Note: the PDK is modified. The flow below ran on ASAP7 with modified .lib files, in which the cells' delays, pin capacitances and power were randomly rescaled. The results are therefore not those of the original ASAP7. The other PDK files (.lef, .gds, wire RC) are unchanged.

File: src/rtl/mem_arbiter_rr_if.sv
// Core-array and RAM-side signal bundle for mem_arbiter_rr.
// master = cores plus RAM model, slave = the arbiter.
interface mem_arbiter_rr_if #(
    parameter int NCORES = 4,
    parameter int AW     = 8,
    parameter int DW     = 8
);
    logic [NCORES-1:0]    req;
    logic [NCORES-1:0]    wr;
    logic [NCORES*AW-1:0] addr;
    logic [NCORES*DW-1:0] wdata;
    logic [NCORES-1:0]    gnt;
    logic [NCORES-1:0]    rvalid;
    logic [DW-1:0]        rdata;
    logic [AW-1:0]        ram_addr;
    logic [DW-1:0]        ram_din;
    logic                 ram_wren;
    logic [DW-1:0]        ram_q;

    modport master (
        output req, wr, addr, wdata, ram_q,
        input  gnt, rvalid, rdata,
        input  ram_addr, ram_din, ram_wren
    );

    modport slave (
        input  req, wr, addr, wdata, ram_q,
        output gnt, rvalid, rdata,
        output ram_addr, ram_din, ram_wren
    );
endinterface

File: src/rtl/mem_arbiter_rr.sv
// Round-robin arbiter sharing one synchronous RAM among NCORES cores,
// with a per-owner burst cap and read-valid tags matching RAM latency.
module mem_arbiter_rr #(
    parameter int NCORES    = 4,
    parameter int AW        = 8,
    parameter int DW        = 8,
    parameter int RD_LAT    = 1,
    parameter int MAX_BURST = 8
) (
    input  logic            clk,
    input  logic            rst_n,
    mem_arbiter_rr_if.slave bus
);
    localparam int IW = (NCORES > 1) ? $clog2(NCORES) : 1;
    localparam int CW = (MAX_BURST > 1) ? $clog2(MAX_BURST) : 1;
    localparam logic [CW-1:0] CAP = CW'(MAX_BURST - 1);

    typedef enum logic {IDLE, OWN} state_t;

    state_t            state, state_nx;
    logic [IW-1:0]     owner, owner_nx;
    logic [IW-1:0]     ptr, ptr_nx;
    logic [IW-1:0]     succ;
    logic [CW-1:0]     cnt, cnt_nx;
    logic [IW:0]       hit_idle, hit_rot;
    logic              acc, rot;
    logic [NCORES-1:0] gnt, gnt_nx;
    logic [NCORES-1:0] rvalid, rvalid_nx;
    logic [AW-1:0]     sel_addr, ram_addr;
    logic [DW-1:0]     sel_din, ram_din;
    logic              sel_wr, ram_wren;
    logic [RD_LAT-1:0] tag_v;
    logic [IW-1:0]     tag_id [RD_LAT];

    function automatic logic [IW-1:0] inc(
        input logic [IW-1:0] v
    );
        return (int'(v) == NCORES - 1) ? '0 : IW'(int'(v) + 1);
    endfunction

    // First set bit of r at or after start, wrapping; MSB flags a hit.
    function automatic logic [IW:0] pick(
        input logic [NCORES-1:0] r,
        input logic [IW-1:0]     start
    );
        logic [IW:0] res;
        int          idx;
        res = '0;
        for (int k = NCORES - 1; k >= 0; k--) begin
            idx = (int'(start) + k) % NCORES;
            if (r[idx]) res = {1'b1, IW'(idx)};
        end
        return res;
    endfunction

    assign succ     = inc(owner);
    assign hit_idle = pick(bus.req, ptr);
    assign hit_rot  = pick(bus.req, succ);
    assign sel_addr = bus.addr[int'(owner)*AW +: AW];
    assign sel_din  = bus.wdata[int'(owner)*DW +: DW];
    assign sel_wr   = bus.wr[owner];

    always_comb begin
        state_nx = state;
        owner_nx = owner;
        ptr_nx   = ptr;
        cnt_nx   = cnt;
        acc      = 1'b0;
        rot      = 1'b0;
        unique case (state)
            IDLE: begin
                if (hit_idle[IW]) begin
                    state_nx = OWN;
                    owner_nx = hit_idle[IW-1:0];
                    cnt_nx   = '0;
                end
            end
            OWN: begin
                acc = bus.req[owner];
                rot = !acc || (cnt == CAP);
                if (acc && !rot) cnt_nx = cnt + 1'b1;
                // Owner is searched last, so a lone requester keeps it.
                if (rot) begin
                    if (hit_rot[IW]) begin
                        owner_nx = hit_rot[IW-1:0];
                        cnt_nx   = '0;
                        ptr_nx   = inc(hit_rot[IW-1:0]);
                    end else begin
                        state_nx = IDLE;
                    end
                end
            end
            default: state_nx = IDLE;
        endcase
        gnt_nx = '0;
        if (state_nx == OWN) gnt_nx[owner_nx] = 1'b1;
    end

    always_ff @(posedge clk or negedge rst_n) begin
        if (!rst_n) begin
            state <= IDLE;
            owner <= '0;
            ptr   <= '0;
            cnt   <= '0;
            gnt   <= '0;
        end else begin
            state <= state_nx;
            owner <= owner_nx;
            ptr   <= ptr_nx;
            cnt   <= cnt_nx;
            gnt   <= gnt_nx;
        end
    end

    always_ff @(posedge clk or negedge rst_n) begin
        if (!rst_n) begin
            ram_addr <= '0;
            ram_din  <= '0;
            ram_wren <= 1'b0;
        end else begin
            ram_wren <= acc && sel_wr;
            if (acc) begin
                ram_addr <= sel_addr;
                ram_din  <= sel_din;
            end
        end
    end

    // Tag shift register lines rvalid up with ram_q.
    always_ff @(posedge clk or negedge rst_n) begin
        if (!rst_n) begin
            tag_v  <= '0;
            rvalid <= '0;
            for (int k = 0; k < RD_LAT; k++) tag_id[k] <= '0;
        end else begin
            tag_v[0]  <= acc && !sel_wr;
            tag_id[0] <= owner;
            for (int k = 1; k < RD_LAT; k++) begin
                tag_v[k]  <= tag_v[k-1];
                tag_id[k] <= tag_id[k-1];
            end
            rvalid <= rvalid_nx;
        end
    end

    always_comb begin
        rvalid_nx = '0;
        if (tag_v[RD_LAT-1]) rvalid_nx[tag_id[RD_LAT-1]] = 1'b1;
    end

    assign bus.gnt      = gnt;
    assign bus.rvalid   = rvalid;
    assign bus.rdata    = bus.ram_q;
    assign bus.ram_addr = ram_addr;
    assign bus.ram_din  = ram_din;
    assign bus.ram_wren = ram_wren;
endmodule
File: src/flat_wrapper.sv
// flat-port wrapper written by rule: the top's interface ports become plain ports
module mem_arbiter_rr_flat 
#(
    parameter int NCORES    = 4,
    parameter int AW        = 8,
    parameter int DW        = 8,
    parameter int RD_LAT    = 1,
    parameter int MAX_BURST = 8
)
  (clk, rst_n, bus_req, bus_wr, bus_addr, bus_wdata, bus_ram_q, bus_gnt, bus_rvalid, bus_rdata, bus_ram_addr, bus_ram_din, bus_ram_wren);
  mem_arbiter_rr_if #(.NCORES(NCORES), .AW(AW), .DW(DW)) bus_i ();
  input  logic clk;
  input  logic rst_n;
  input wire logic [$bits(bus_i.req)-1:0] bus_req;
  input wire logic [$bits(bus_i.wr)-1:0] bus_wr;
  input wire logic [$bits(bus_i.addr)-1:0] bus_addr;
  input wire logic [$bits(bus_i.wdata)-1:0] bus_wdata;
  input wire logic [$bits(bus_i.ram_q)-1:0] bus_ram_q;
  output wire logic [$bits(bus_i.gnt)-1:0] bus_gnt;
  output wire logic [$bits(bus_i.rvalid)-1:0] bus_rvalid;
  output wire logic [$bits(bus_i.rdata)-1:0] bus_rdata;
  output wire logic [$bits(bus_i.ram_addr)-1:0] bus_ram_addr;
  output wire logic [$bits(bus_i.ram_din)-1:0] bus_ram_din;
  output wire logic [$bits(bus_i.ram_wren)-1:0] bus_ram_wren;
  assign bus_i.req = bus_req;
  assign bus_i.wr = bus_wr;
  assign bus_i.addr = bus_addr;
  assign bus_i.wdata = bus_wdata;
  assign bus_i.ram_q = bus_ram_q;
  assign bus_gnt = bus_i.gnt;
  assign bus_rvalid = bus_i.rvalid;
  assign bus_rdata = bus_i.rdata;
  assign bus_ram_addr = bus_i.ram_addr;
  assign bus_ram_din = bus_i.ram_din;
  assign bus_ram_wren = bus_i.ram_wren;
  mem_arbiter_rr #(.NCORES(NCORES), .AW(AW), .DW(DW), .RD_LAT(RD_LAT), .MAX_BURST(MAX_BURST)) u_core (.clk(clk), .rst_n(rst_n), .bus(bus_i));
endmodule
File: config.mk
export PLATFORM = asap7
export DESIGN_NAME = mem_arbiter_rr_flat
export DESIGN_NICKNAME = d
export VERILOG_FILES = /design/src/rtl/mem_arbiter_rr_if.sv /design/src/rtl/mem_arbiter_rr.sv /design/src/flat_wrapper.sv
export SDC_FILE = /design/constraint.sdc
export NUM_CORES = 1
export LEC_CHECK = 0
export ABC_AREA = 0
export BC_NLDM_LIB_FILES = /design/modified/asap7sc7p5t_AO_RVT_FF_nldm_211120.lib /design/modified/asap7sc7p5t_INVBUF_RVT_FF_nldm_220122.lib /design/modified/asap7sc7p5t_OA_RVT_FF_nldm_211120.lib /design/modified/asap7sc7p5t_SIMPLE_RVT_FF_nldm_211120.lib /design/modified/asap7sc7p5t_SEQ_RVT_FF_nldm_220123.lib
export BUFFER_PORTS_ARGS = -buffer_cell BUFx2_ASAP7_75t_R
export CORE_AREA = 1 1 9.7 9.9
export CORNER = BC
export DETAILED_ROUTE_END_ITERATION = 8
export DIE_AREA = 0 0 10.7 10.9
export GPL_TIMING_DRIVEN = 1
export PLACE_DENSITY = 0.85
export SLEW_MARGIN = 15
export SYNTH_ARGS = -nofsm -noshare
export SYNTH_HDL_FRONTEND = slang
export SYNTH_SLANG_ARGS = --single-unit
export TNS_END_PERCENT = 1
File: constraint.sdc
# times in ps, capacitances in fF
create_clock -name clk -period 210 [get_ports clk]
set_clock_uncertainty 15 [all_clocks]
set_input_delay 10.5 -clock clk [delete_from_list [all_inputs] [get_ports clk]]
set_output_delay 10.5 -clock clk [all_outputs]
set_load 10 [all_outputs]
File: asap7_excerpts/config.mk
# From asap7/config.mk (excerpt)
# A value set with ?= is a default, which the design's own settings replace.
export DONT_USE_CELLS          = *x1p*_ASAP7* *xp*_ASAP7*
export DONT_USE_CELLS          += SDF* ICG*
export PLACE_DENSITY ?= 0.60
export MIN_ROUTING_LAYER       ?= M2
export MIN_CLK_ROUTING_LAYER   ?= M4
export MAX_ROUTING_LAYER       ?= M7
File: asap7_excerpts/tech.lef
# From asap7/lef/asap7_tech_1x_201209.lef (excerpt)
LAYER M2
  TYPE ROUTING ;
  DIRECTION HORIZONTAL ;
  WIDTH 0.018 ;
  PITCH 0.045 0.036 ;
END M2
LAYER M3
  TYPE ROUTING ;
  DIRECTION VERTICAL ;
  PITCH 0.036 ;
  WIDTH 0.018 ;
END M3
LAYER M4
  TYPE ROUTING ;
  DIRECTION HORIZONTAL ;
  PITCH 0.048 ;
  WIDTH 0.024 ;
END M4
LAYER M5
  TYPE ROUTING ;
  DIRECTION VERTICAL ;
  PITCH 0.048 ;
  WIDTH 0.024 ;
END M5
LAYER M6
  TYPE ROUTING ;
  DIRECTION HORIZONTAL ;
  PITCH 0.064 ;
  WIDTH 0.032 ;
END M6
LAYER M7
  TYPE ROUTING ;
  DIRECTION VERTICAL ;
  PITCH 0.064 ;
  WIDTH 0.032 ;
  TYPE ROUTING ;
  DIRECTION VERTICAL ;
END M7
# From asap7/lef/asap7sc7p5t_28_R_1x_220121a.lef (excerpt)
SITE asap7sc7p5t
  CLASS CORE ;
  SIZE 0.054 BY 0.270 ;
END asap7sc7p5t
File: asap7_excerpts/setRC.tcl
# From asap7/setRC.tcl (excerpt)
# kohm/um and fF/um, for estimates until the routed wires are extracted.
set_layer_rc -layer M2 -resistance 4.62311E-02 -capacitance 1.84542E-01
set_layer_rc -layer M3 -resistance 3.63251E-02 -capacitance 1.53955E-01
set_layer_rc -layer M4 -resistance 2.03083E-02 -capacitance 1.89434E-01
set_layer_rc -layer M5 -resistance 1.93005E-02 -capacitance 1.71593E-01
set_layer_rc -layer M6 -resistance 1.18619E-02 -capacitance 1.76146E-01
set_layer_rc -layer M7 -resistance 1.25311E-02 -capacitance 1.47030E-01
set_wire_rc -signal -resistance 3.23151E-02 -capacitance 1.73323E-01
set_wire_rc -clock -resistance 5.13971E-02 -capacitance 1.44549E-01
File: asap7_excerpts/modified/cells.lib
/* modified .lib: these are not the original PDK's values */
/* An excerpt, not the whole library; the values are the modified ones that the flow read. It holds,
   for a selection of cell families, the type with the most total area after synthesis of run 1.
   Some cells of the worst setup path after layout of run 1 are included. Some of that path's arcs
   have their delay table, with only the index points near the path's slews and loads. Of an arc's
   conditions, only those that set its delay on the path are kept. The other tables are samples, cut
   to their first index points. Units and nominal conditions, the same in each file, are given once.
   Everything else is left out. */
/* /design/modified/asap7sc7p5t_AO_RVT_FF_nldm_211120.lib (modified) */
library (asap7sc7p5t_AO_RVT_FF_nldm_211120) {
  delay_model : table_lookup;
  capacitive_load_unit (1,ff);
  leakage_power_unit : "1pW";
  time_unit : "1ps";
  voltage_unit : "1V";
  nom_voltage : 0.77;
  lu_table_template (delay_template_7x7_x1) {
    variable_1 : input_net_transition;
    variable_2 : total_output_net_capacitance;
  }
  power_lut_template (power_template_7x7_x1) {
    variable_1 : input_transition_time;
    variable_2 : total_output_net_capacitance;
  }
  cell (AO21x1_ASAP7_75t_R) {
    area : 0.08748;
    leakage_power () {
      value : 166.491;
    }
    pin (Y) {
      direction : output;
      function : "(A1 * A2) + (B)";
      max_capacitance : 46.08;
      internal_power () {
        related_pin : "B";
        when : "(!A1 * !A2)";
        rise_power (power_template_7x7_x1) {
          index_1 ("5, 10, 20");
          index_2 ("0.72, 1.44, 2.88");
          values ( \
            "0.203038, 0.212589, 0.220873", \
            "0.193289, 0.201149, 0.209722", \
            "0.18758, 0.194705, 0.20376" \
          );
        }
      }
    }
    pin (A1) {
      direction : input;
      capacitance : 0.620008;
    }
    pin (A2) {
      direction : input;
      capacitance : 0.634173;
    }
    pin (B) {
      direction : input;
      capacitance : 0.634463;
    }
  }
  cell (AO32x1_ASAP7_75t_R) {
    area : 0.11664;
    pin (Y) {
      direction : output;
      function : "(A1 * A2 * A3) + (B1 * B2)";
      max_capacitance : 46.08;
      timing () {
        related_pin : "A3";
        timing_sense : positive_unate;
        timing_type : combinational;
        when : "(A1 * A2 * B1 * !B2)";
        cell_fall (delay_template_7x7_x1) {
          index_1 ("5, 10, 20");
          index_2 ("0.72, 1.44");
          values ( \
            "19.6273, 21.8507", \
            "20.6872, 22.9154", \
            "22.8559, 25.0847" \
          );
        }
      }
    }
    pin (A1) {
      direction : input;
      capacitance : 0.555933;
    }
    pin (A2) {
      direction : input;
      capacitance : 0.469737;
    }
    pin (A3) {
      direction : input;
      capacitance : 0.517448;
    }
    pin (B1) {
      direction : input;
      capacitance : 0.485909;
    }
    pin (B2) {
      direction : input;
      capacitance : 0.443089;
    }
  }
}
/* /design/modified/asap7sc7p5t_INVBUF_RVT_FF_nldm_220122.lib (modified) */
library (asap7sc7p5t_INVBUF_RVT_FF_nldm_211120) {
  lu_table_template (delay_template_7x7_x1) {
    variable_1 : input_net_transition;
    variable_2 : total_output_net_capacitance;
  }
  cell (BUFx2_ASAP7_75t_R) {
    area : 0.0729;
    leakage_power () {
      value : 199.181;
    }
    pin (Y) {
      direction : output;
      function : "A";
      max_capacitance : 92.16;
      timing () {
        related_pin : "A";
        timing_sense : positive_unate;
        timing_type : combinational;
        cell_rise (delay_template_7x7_x1) {
          index_1 ("5, 10, 20");
          index_2 ("1.44, 2.88");
          values ( \
            "6.28817, 7.42144", \
            "7.04375, 8.17413", \
            "8.38277, 9.5061" \
          );
        }
      }
    }
    pin (A) {
      direction : input;
      capacitance : 0.502027;
    }
  }
  cell (INVx1_ASAP7_75t_R) {
    area : 0.04374;
    leakage_power () {
      value : 57.7307;
    }
    pin (Y) {
      direction : output;
      function : "!A";
      max_capacitance : 46.08;
      timing () {
        related_pin : "A";
        timing_sense : negative_unate;
        timing_type : combinational;
        cell_rise (delay_template_7x7_x1) {
          index_1 ("5, 10");
          index_2 ("0.72, 1.44");
          values ( \
            "3.34624, 4.6186", \
            "4.2985, 5.70207" \
          );
        }
      }
    }
    pin (A) {
      direction : input;
      capacitance : 0.656367;
    }
  }
}
/* /design/modified/asap7sc7p5t_OA_RVT_FF_nldm_211120.lib (modified) */
library (asap7sc7p5t_OA_RVT_FF_nldm_211120) {
  lu_table_template (delay_template_7x7_x1) {
    variable_1 : input_net_transition;
    variable_2 : total_output_net_capacitance;
  }
  cell (OA211x2_ASAP7_75t_R) {
    area : 0.11664;
    leakage_power () {
      value : 203.26;
    }
    pin (Y) {
      direction : output;
      function : "(A1 * B * C) + (A2 * B * C)";
      max_capacitance : 92.16;
      timing () {
        related_pin : "B";
        timing_sense : positive_unate;
        timing_type : combinational;
        when : "(A1 * !A2 * C)";
        cell_rise (delay_template_7x7_x1) {
          index_1 ("10, 20, 40");
          index_2 ("1.44, 2.88");
          values ( \
            "17.2239, 19.5796", \
            "18.9746, 21.3307", \
            "21.714, 24.0902" \
          );
        }
      }
    }
    pin (A1) {
      direction : input;
      capacitance : 0.665634;
    }
    pin (A2) {
      direction : input;
      capacitance : 0.701615;
    }
    pin (B) {
      direction : input;
      capacitance : 0.537531;
    }
    pin (C) {
      direction : input;
      capacitance : 0.550131;
    }
  }
}
/* /design/modified/asap7sc7p5t_SIMPLE_RVT_FF_nldm_211120.lib (modified) */
library (asap7sc7p5t_SIMPLE_RVT_FF_nldm_250407) {
  lu_table_template (delay_template_7x7) {
    variable_1 : input_net_transition;
    variable_2 : total_output_net_capacitance;
  }
  power_lut_template (power_template_7x7) {
    variable_1 : input_transition_time;
    variable_2 : total_output_net_capacitance;
  }
  cell (AND2x2_ASAP7_75t_R) {
    area : 0.08748;
    cell_leakage_power : 154.448;
    leakage_power () {
      value : 154.448;
    }
    pin (Y) {
      direction : output;
      function : "(A * B)";
      max_capacitance : 92.16;
      timing () {
        related_pin : "A";
        timing_sense : positive_unate;
        timing_type : combinational;
        cell_rise (delay_template_7x7) {
          index_1 ("5, 10, 20");
          index_2 ("1.44, 2.88");
          values ( \
            "7.1833, 8.4133", \
            "7.66277, 8.89159", \
            "8.51845, 9.75379" \
          );
        }
      }
      internal_power () {
        related_pin : "B";
        rise_power (power_template_7x7) {
          index_1 ("5, 10");
          index_2 ("1.44, 2.88");
          values ( \
            "0.814238, 0.841429", \
            "0.801926, 0.825693" \
          );
        }
      }
    }
    pin (A) {
      direction : input;
      capacitance : 0.503319;
    }
    pin (B) {
      direction : input;
      capacitance : 0.51354;
    }
  }
  cell (NAND2x1_ASAP7_75t_R) {
    area : 0.08748;
    cell_leakage_power : 156.269;
    leakage_power () {
      value : 156.269;
    }
    pin (Y) {
      direction : output;
      function : "(!A) + (!B)";
      max_capacitance : 46.08;
    }
    pin (A) {
      direction : input;
      capacitance : 0.981872;
    }
    pin (B) {
      direction : input;
      capacitance : 0.9833;
    }
  }
  cell (NAND2x2_ASAP7_75t_R) {
    area : 0.1458;
    pin (Y) {
      direction : output;
      function : "(!A) + (!B)";
      max_capacitance : 92.16;
      timing () {
        related_pin : "B";
        timing_sense : negative_unate;
        timing_type : combinational;
        cell_rise (delay_template_7x7) {
          index_1 ("40, 80");
          index_2 ("1.44, 2.88, 5.76");
          values ( \
            "9.29478, 11.8011, 15.8343", \
            "12.7005, 16.0068, 21.3025" \
          );
        }
      }
    }
    pin (A) {
      direction : input;
      capacitance : 1.91017;
    }
    pin (B) {
      direction : input;
      capacitance : 2.0218;
    }
  }
  cell (NOR3x1_ASAP7_75t_R) {
    area : 0.16038;
    cell_leakage_power : 79.5182;
    leakage_power () {
      value : 79.5182;
    }
    pin (Y) {
      direction : output;
      function : "(!A * !B * !C)";
      max_capacitance : 46.08;
      timing () {
        related_pin : "B";
        timing_sense : negative_unate;
        timing_type : combinational;
        cell_rise (delay_template_7x7) {
          index_1 ("20, 40");
          index_2 ("0.72, 1.44, 2.88");
          values ( \
            "8.49279, 10.3011, 13.5411", \
            "10.1301, 12.3609, 16.1913" \
          );
        }
      }
    }
    pin (A) {
      direction : input;
      capacitance : 1.21995;
    }
    pin (B) {
      direction : input;
      capacitance : 1.18702;
    }
    pin (C) {
      direction : input;
      capacitance : 1.15362;
    }
  }
  cell (OR2x2_ASAP7_75t_R) {
    area : 0.08748;
    cell_leakage_power : 231.754;
    leakage_power () {
      value : 231.754;
    }
    pin (Y) {
      direction : output;
      function : "(A) + (B)";
      max_capacitance : 92.16;
      timing () {
        related_pin : "A";
        timing_sense : positive_unate;
        timing_type : combinational;
        cell_rise (delay_template_7x7) {
          index_1 ("5, 10");
          index_2 ("1.44, 2.88");
          values ( \
            "7.85604, 9.15145", \
            "8.71442, 10.0065" \
          );
        }
      }
    }
    pin (A) {
      direction : input;
      capacitance : 0.620049;
    }
    pin (B) {
      direction : input;
      capacitance : 0.617805;
    }
  }
  cell (TIEHIx1_ASAP7_75t_R) {
    area : 0.04374;
    cell_leakage_power : 1.60861;
    leakage_power () {
      value : 1.60861;
    }
    pin (H) {
      direction : output;
      function : "1";
    }
  }
  cell (XNOR2x2_ASAP7_75t_R) {
    area : 0.16038;
    cell_leakage_power : 216.111;
    leakage_power () {
      value : 216.111;
    }
    pin (Y) {
      direction : output;
      function : "(A * B) + (!A * !B)";
      max_capacitance : 92.16;
      timing () {
        related_pin : "A";
        timing_sense : non_unate;
        timing_type : combinational;
        cell_rise (delay_template_7x7) {
          index_1 ("5, 10, 20");
          index_2 ("1.44, 2.88");
          values ( \
            "14.9294, 16.5619", \
            "15.7613, 17.3977", \
            "17.2173, 18.8516" \
          );
        }
      }
    }
    pin (A) {
      direction : input;
      capacitance : 1.00648;
    }
    pin (B) {
      direction : input;
      capacitance : 0.943336;
    }
  }
}
/* /design/modified/asap7sc7p5t_SEQ_RVT_FF_nldm_220123.lib (modified) */
library (asap7sc7p5t_SEQ_RVT_FF_nldm_220123) {
  lu_table_template (delay_template_7x7) {
    variable_1 : input_net_transition;
    variable_2 : total_output_net_capacitance;
  }
  power_lut_template (passive_power_template_7x1) {
    variable_1 : input_transition_time;
  }
  cell (DFFASRHQNx1_ASAP7_75t_R) {
    area : 0.37908;
    leakage_power () {
      value : 417.569;
    }
    pin (QN) {
      direction : output;
      function : "IQN";
      max_capacitance : 46.08;
      timing () {
        related_pin : "CLK";
        timing_sense : non_unate;
        timing_type : rising_edge;
        cell_fall (delay_template_7x7) {
          index_1 ("10, 20, 40");
          index_2 ("5.76, 11.52, 23.04");
          values ( \
            "53.8702, 68.3179, 94.0872", \
            "56.4789, 70.9241, 96.6884", \
            "60.3341, 74.7882, 100.584" \
          );
        }
      }
    }
    pin (CLK) {
      direction : input;
      capacitance : 0.483026;
      internal_power () {
        when : "(!D * !RESETN * !SETN * !QN)";
        rise_power (passive_power_template_7x1) {
          index_1 ("5, 10");
          values ( \
            "0.4014, 0.395592" \
          );
        }
      }
    }
    pin (D) {
      direction : input;
      capacitance : 0.598492;
    }
    pin (RESETN) {
      direction : input;
      capacitance : 0.770793;
    }
    pin (SETN) {
      direction : input;
      capacitance : 1.11788;
    }
    ff (IQN,IQNN) {
      clear : "!SETN";
      clocked_on : "CLK";
      next_state : "!D";
      preset : "!RESETN";
    }
  }
}
(results with the modified .lib)
# [Use of the excerpt's cells after synthesis of run 1]
[synth_cell_usage] lib_cell="DFFASRHQNx1" count=36 area_um2=13.647
[synth_cell_usage] lib_cell="AO21x1" count=58 area_um2=5.074
[synth_cell_usage] lib_cell="AND2x2" count=35 area_um2=3.062
[synth_cell_usage] lib_cell="OA211x2" count=19 area_um2=2.216
[synth_cell_usage] lib_cell="INVx1" count=42 area_um2=1.837
[synth_cell_usage] lib_cell="BUFx2" count=24 area_um2=1.750
[synth_cell_usage] lib_cell="OR2x2" count=17 area_um2=1.487
[synth_cell_usage] lib_cell="NOR3x1" count=3 area_um2=0.481
[synth_cell_usage] lib_cell="NAND2x1" count=5 area_um2=0.437
[synth_cell_usage] lib_cell="AO32x1" count=3 area_um2=0.350
[synth_cell_usage] lib_cell="XNOR2x2" count=1 area_um2=0.160
[synth_cell_usage] lib_cell="NAND2x2" count=1 area_um2=0.146
[synth_cell_usage] lib_cell="TIEHIx1" count=1 area_um2=0.044
[synth_cell_usage] lib_cell="types not in the excerpt (18)" count=43 area_um2=4.797
[synth_cell_usage] lib_cell="total" count=288 area_um2=35.488

# [Slew, load and delay along the final worst setup path of run 1]
# Loads are pin plus wire capacitance. Wire resistance can move a delay away from a plain table lookup.
[layout_path_start] path_type="register -> register" launch_clk_at_ps=17.7
[layout_path_arcs] lib_cell="DFFASRHQNx1" arc="CLK->QN" edge_in_out="rise->fall" input_wire_delay_ps=0.0 input_slew_ps=12.8 output_load_fF=5.93 arc_delay_ps=54.6
[layout_path_arcs] lib_cell="NAND2x2" arc="B->Y" edge_in_out="fall->rise" input_wire_delay_ps=1.2 input_slew_ps=40.1 output_load_fF=2.52 arc_delay_ps=11.1
[layout_path_arcs] lib_cell="OA211x2" arc="B->Y" edge_in_out="rise->rise" input_wire_delay_ps=0.2 input_slew_ps=12.7 output_load_fF=2.16 arc_delay_ps=18.8
[layout_path_arcs] lib_cell="NOR3x1" arc="B->Y" edge_in_out="rise->fall" input_wire_delay_ps=0.3 input_slew_ps=10.7 output_load_fF=1.31 arc_delay_ps=8.9
[layout_path_arcs] lib_cell="AO32x1" arc="A3->Y" edge_in_out="fall->fall" input_wire_delay_ps=0.1 input_slew_ps=11.6 output_load_fF=0.75 arc_delay_ps=21.1
[layout_path_arcs] lib_cell="AO221x1" arc="C->Y" edge_in_out="fall->fall" input_wire_delay_ps=0.1 input_slew_ps=7.9 output_load_fF=5.81 arc_delay_ps=32.1
[layout_path_arcs] lib_cell="NOR3x1" arc="B->Y" edge_in_out="fall->rise" input_wire_delay_ps=0.4 input_slew_ps=31.1 output_load_fF=0.77 arc_delay_ps=9.5
[layout_capture] t_arrival_ps=176.0 t_required_ps=199.3 slack_ps=23.4

(results with the modified .lib)
==> flow_summary.toml, run 1 <==
[status]
status = "finished, violations left"
failed_checks = "hold timing"

[grt]
grt_first_pass_wirelength_um = 1240
grt_max_degree = 37
grt_pass1_vias = 2852
grt.total_usage_pct = 8.15
overflow = 0

[logic_synthesis]
yosys-top-cells-area = "DFFASRHQNx1 38%, AO21x1 14%, AND2x2 8.6%"
ys_types = 31
synthFlopType = "DFFASRHQNx1"
yosysSeqAreaShare_pct = 38.5
yosys.area.top_type_share_pct = 38.5
ys_top_cells_by_count = "58 x AO21x1, 42 x INVx1, 36 x DFFASRHQNx1"
syn_area_per_cell_um2 = 0.123
ys_warn_count = 1
synth_area_um2 = 35.5
netlist_instances = 288
synth_top_area_cell = "DFFASRHQNx1"
synthArstFlopShare_pct = 100
synth_most_common_cell = "AO21x1"
ys_ff_latch = 36

[clock_tree]
cts_root_buf = "BUFx2"
clk_pin_slew_ps = 13
cts_setup_buffers = 0
cts.path.max_buffers = 2
cts_sinks = 36
tritoncts = "built"
cts-buffers-inserted = 5
clock_latency_ps = 18
h-tree-depth = 2

[worst_setup_path]
cp-startpoint = "u_core.owner[1]"
end_kind = "flop"
r2r-end = "u_core.bus.gnt[1]"
startpoint_type = "flop"
crit_required_ps = 199
crit_type = "reg2reg"
r2r-start = "u_core.owner[1]"
regToRegSetupSlack_ps = 23
worstPathMaxFanout = 5
rr_worst_depth = 6
worstPathArrival_ps = 176

[finish]
multi_input_area_um2 = 17.4
fillers = 402
seq_area_um2 = 13.6
nets = 500
post-route-util_pct = 61.4
diodes = 0
fin_area_um2 = 45.8
drive_gt1_share_pct = 49.4
syn_to_final_growth_pct = 29.2

[sta]
rsz0062_at_grt = "false"
max_clock_freq_mhz = 5360
hold_viol_final = 1
period_share_pct = 88.9
max_slew_margin_pct = 79.6
slew_viol_final = 0
tightest_slew_ps = 65.4
layout_min_cycle_time_ps = 187
fin_tns_setup_ps = 0
setup_viol = 0
worst_hold_slack_ps = -0.450

[floorplan]
floorplan.die.height_um = 10.9
die_w_um = 10.7
coreArea_um2 = 74.6
start_util_pct = 47.5
rows = 32
die_area_um2 = 117
io_pins = 115

[placement]
routabilityCongestion = 0.542
place_hpwl_um = 621
dpl_cell_area_um2 = 44.5
port_buffers = 98

[routing]
m4_wirelength_um = 94
drc = 0
wl_m2_um = 222
vias = 2924
routedWlPerCell_um = 1.57
routed_via_density = 6.05
drt-initial-drc-count = 80
route.m3.wl_um = 376
wirelength_um = 760
drtAntennaViolNets = 0
drtPass1Iterations = 4

[power]
power.share.switching_pct = 36.7
ir_drop_v = 0.0108
p_comb_share_pct = 71.7
power.density_nw_per_um2 = 56100
pwr-share-seq_pct = 22.2
p_sw_w = 0.000945
p_leak_nw = 47.5
power.internal_w = 0.00163
clkPwrFrac_pct = 6.0

[job]
maxCapViolCount = 0

[hold_path]
hold_class = "in2async"
==> power by group through the flow <==
stage | Clock [W] | Sequential [W] | Combinational (W)
3_3_place_gp | 0 | 0.000576 | 0.00182
2_1_floorplan | 0 | 0.000562 | 0.00162
6_report | 0.000155 | 0.000572 | 0.00185
3_5_place_dp | 0 | 0.000579 | 0.00184
5_1_grt | 0.000163 | 0.000578 | 0.00190
4_1_cts | 0.000156 | 0.000572 | 0.00185
==> layer usage <==
layer / share of wire (%) / GRT usage [%]
M7: 0 / 0
M6: 0 / 0.0569
M5: 8.8 / 4.49
M4: 12 / 3.26
M3: 49 / 16.8
M2: 29 / 15.3
==> area by class of cell <==
cell class / instances / area share [%]
Clock inverter: 3 / 0.477
Clock buffer: 5 / 0.795
Multi-Input combinational cell: 178 / 38.0
Tie cell: 36 / 3.44
Inverter: 43 / 4.17
Tap cell: 64 / 4.07
Timing Repair Buffer: 118 / 19.3
Sequential cell: 36 / 29.8
==> what timing repair did <==
action / in CTS / in global routing
resized for setup: 0 / 0
hold buffers: 11 / 0
endpoints found under the hold margin: 39 / 0
==> critical path, stage by stage, from the launching register on <==
cell         delay, ps
DFFASRHQNx1         55
NAND2x2             11
OA211x2             19
NOR3x1               9
AO32x1              21
AO221x1             32
NOR3x1              10
==> registers in the layout, indices dropped and copies added (netlist names) <==
name	count
u_core.owner	2
u_core.cnt	3
u_core.bus.ram_din	8
u_core.state	1
u_core.bus.rvalid	4
u_core.tag_v	1
u_core.bus.gnt	4
u_core.ptr	2
u_core.tag_id	2
u_core.bus.ram_addr	8
u_core.bus.ram_wren	1
==> kinds of logic (layout without fill, tap and decap cells) <==
group,count (synthesis),count (layout),share of synthesized area [%]
AO/OA/AOI/OAI,95,95,26.9
AND/OR/NAND/NOR,82,82,21.7
buffers and inverters,73,169,12.4
flip-flops,36,36,38.5
other,1,36,0.123
XOR/XNOR,1,1,0.452
==> layout by cell type (no fill, tap or decap), drive strengths merged, types with 3 or more instances in the layout <==
master and n:
NAND2 6, OR2 17, AO32 4, BUF 123, OA211 19, OAI21 4, AND3 8, INV 46
AND2 35, AO21 58, NOR3 4, DFFASRHQN 36, OA21 3, TIEHI 36, OR3 6, NOR2 4
==> metrics by stage <==
step,setup WS (ps),instances,total power [W]
5_1_grt,20.2,483,0.00264
2_1_floorplan,37.9,323,0.00218
3_5_place_dp,28.0,464,0.00242
4_1_cts,25.1,483,0.00258
6_report,23.4,483,0.00257
3_3_place_gp,30.6,464,0.00240
==> worst max path at each step <==
stage / end / cells past startpoint
CTS: u_core.bus.gnt[3] / 7
global route: u_core.bus.gnt[3] / 7
finish: u_core.bus.gnt[1] / 6
detailed placement: u_core.bus.gnt[1] / 6
global placement: u_core.bus.gnt[3] / 7
floorplan: u_core.bus.gnt[3] / 7
(Power assumes the default switching activity.)
==> run 2, diff against run 1 <==
--- a/config.mk
+++ b/config.mk
@@ -12,6 +12,7 @@
 export CORNER = BC
 export DETAILED_ROUTE_END_ITERATION = 8
 export DIE_AREA = 0 0 10.7 10.9
+export GPL_ROUTABILITY_DRIVEN = 0
 export GPL_TIMING_DRIVEN = 1
 export PLACE_DENSITY = 0.85
 export SLEW_MARGIN = 15
==> constraint.sdc (replaced) <==
# times in ps, capacitances in fF
create_clock -name clk -period 200 [get_ports clk]
set_clock_uncertainty 15 [all_clocks]
set_input_delay 10 -clock clk [delete_from_list [all_inputs] [get_ports clk]]
set_output_delay 10 -clock clk [all_outputs]
set_load 10 [all_outputs]
(results with the modified .lib)
==> run 2 against run 1 <==
The run still ends with hold timing unresolved. Sequential power up 2%. Maximum frequency up 3.6%. Cell area up 0.22%. Setup slack worse by 3.6 ps. Count of clock-buffer cells in the layout unchanged.
==> flow_summary.toml, run 2 (synthesis gave the netlist of run 1 again) <==
[status]
status = "finished, violations left"
failed_checks = "hold timing"

[power]
p_comb_share_pct = 72.4
power.share.switching_pct = 36.7
power.internal_w = 0.00171
ir_drop_v = 0.0124
clkPwrFrac_pct = 6.0
power.density_nw_per_um2 = 58800
p_leak_nw = 47.6
total_power_w = 0.00270
pwr-share-seq_pct = 21.6
p_sw_w = 0.000991

[sta]
worst_hold_slack_ps = -0.752
layout_min_cycle_time_ps = 180
rsz0062_at_grt = "false"
setup_viol = 0
max_clock_freq_mhz = 5550
fin_tns_setup_ps = 0
hold_viol_final = 2
slew_viol_final = 0
tightest_slew_ps = 67.2
period_share_pct = 90.1
worst_slack_ps = 19.8
max_slew_margin_pct = 79.0

[routing]
drt-initial-drc-count = 96
wirelength_um = 758
drc = 0
drtPass1Iterations = 2
drtAntennaViolNets = 0
routedWlPerCell_um = 1.56
routed_via_density = 6.02
vias = 2922

[clock_tree]
cts_setup_buffers = 0
tritoncts = "built"
cts_sinks = 36
clk_pin_slew_ps = 12
cts_root_buf = "BUFx2"
h-tree-depth = 2
holdBufCountCts = 12
cts.path.max_buffers = 2
cts_resized = 0
cts-buffers-inserted = 5
clock_latency_ps = 18

[grt]
grt_first_pass_wirelength_um = 1250
grt.total_usage_pct = 8.22
grt_pass1_vias = 2935
grt_max_degree = 46
overflow = 0

[hold_path]
hold_class = "in2async"

[worst_setup_path]
r2r-start = "u_core.owner[1]"
regToRegSetupSlack_ps = 20
startpoint_type = "flop"
worstPathMaxFanout = 45
crit_required_ps = 191
rr_worst_depth = 8
worstPathArrival_ps = 171
r2r-end = "u_core.bus.gnt[3]"
end_kind = "flop"
crit_type = "reg2reg"

[placement]
dp.cells = 465
dpl_cell_area_um2 = 44.5
pre_cts_ws_ps = 22.3
port_buffers = 98
place_hpwl_um = 616

[finish]
multi_input_area_um2 = 17.4
fin_area_um2 = 45.9
mostFrequentLayoutCells = "115 x BUFx2, 58 x AO21x1, 42 x INVx1"
drive_gt1_share_pct = 49.6
top_regs = "u_core.bus.ram_addr (8), u_core.bus.ram_din (8)"
nets = 502
diodes = 0
syn_to_final_growth_pct = 29.5
seq_area_um2 = 13.6
fillers = 397
final_cell_count_no_fill = 485
final_common_cell = "BUFx2"

[floorplan]
rows = 32
die_area_um2 = 117
start_util_pct = 47.5
coreArea_um2 = 74.6
io_pins = 115
die_w_um = 10.7
floorplan.die.height_um = 10.9

[job]
maxCapViolCount = 0
## run 2: cell types whose count changed in the layout (fill, tap and decap cells not counted), sizes merged
| cell | before | now |
|---|---|---|
| BUF | 123 | 125 |
## run 2: metal layers
metal	routed length, um	GRT usage, %
M2	224	15.7
M3	369	16.6
M4	98	3.26
M5	65	4.67
M6	0	0.0569
M7	0	0
## run 2: power groups by stage
stage	sequential, W	combinational [W]	clock, W
final	0.000582	0.00196	0.000162
after global routing	0.000589	0.00202	0.000171
after CTS	0.000583	0.00196	0.000165
after detailed placement	0.000590	0.00195	0
after global placement	0.000588	0.00193	0
after floorplan	0.000590	0.00170	0
## run 2: area by class of cell
class / count / area share [%]
multi-input cells: 178 / 37.9
clock buffers: 5 / 0.793
inverters: 43 / 4.16
flip-flops and latches: 36 / 29.7
tie cells: 36 / 3.43
clock inverters: 3 / 0.476
well taps: 64 / 4.06
repair buffers: 120 / 19.5
## run 2: stage by stage
step	utilization (%)	hold slack, ps
finish	61.5	-0.752
global route	61.5	1.23
CTS	61.5	0.543
detailed placement	59.6	-3.50
global placement	59.6	-4.06
floorplan	-	-20.7
## run 2: worst max-delay path by stage
stage	end	cells past startpoint	startpoint
final	u_core.bus.gnt[3]	8	u_core.owner[1]
after detailed placement	u_core.bus.gnt[3]	8	u_core.owner[1]
after global placement	u_core.bus.gnt[3]	8	u_core.owner[1]
after global routing	u_core.bus.gnt[1]	7	u_core.owner[1]
after CTS	u_core.bus.gnt[3]	8	u_core.owner[1]
after floorplan	u_core.bus.gnt[3]	7	u_core.ptr[1]
## run 2: worst max-delay path, stage by stage, from the launching register on
cell and delay (ps):
DFFASRHQNx1 38, BUFx6f 10, NAND2x2 7, OA211x2 23, OR3x1 14, AO21x1 13, AO32x2 27, INVx3 6
AND3x2 10
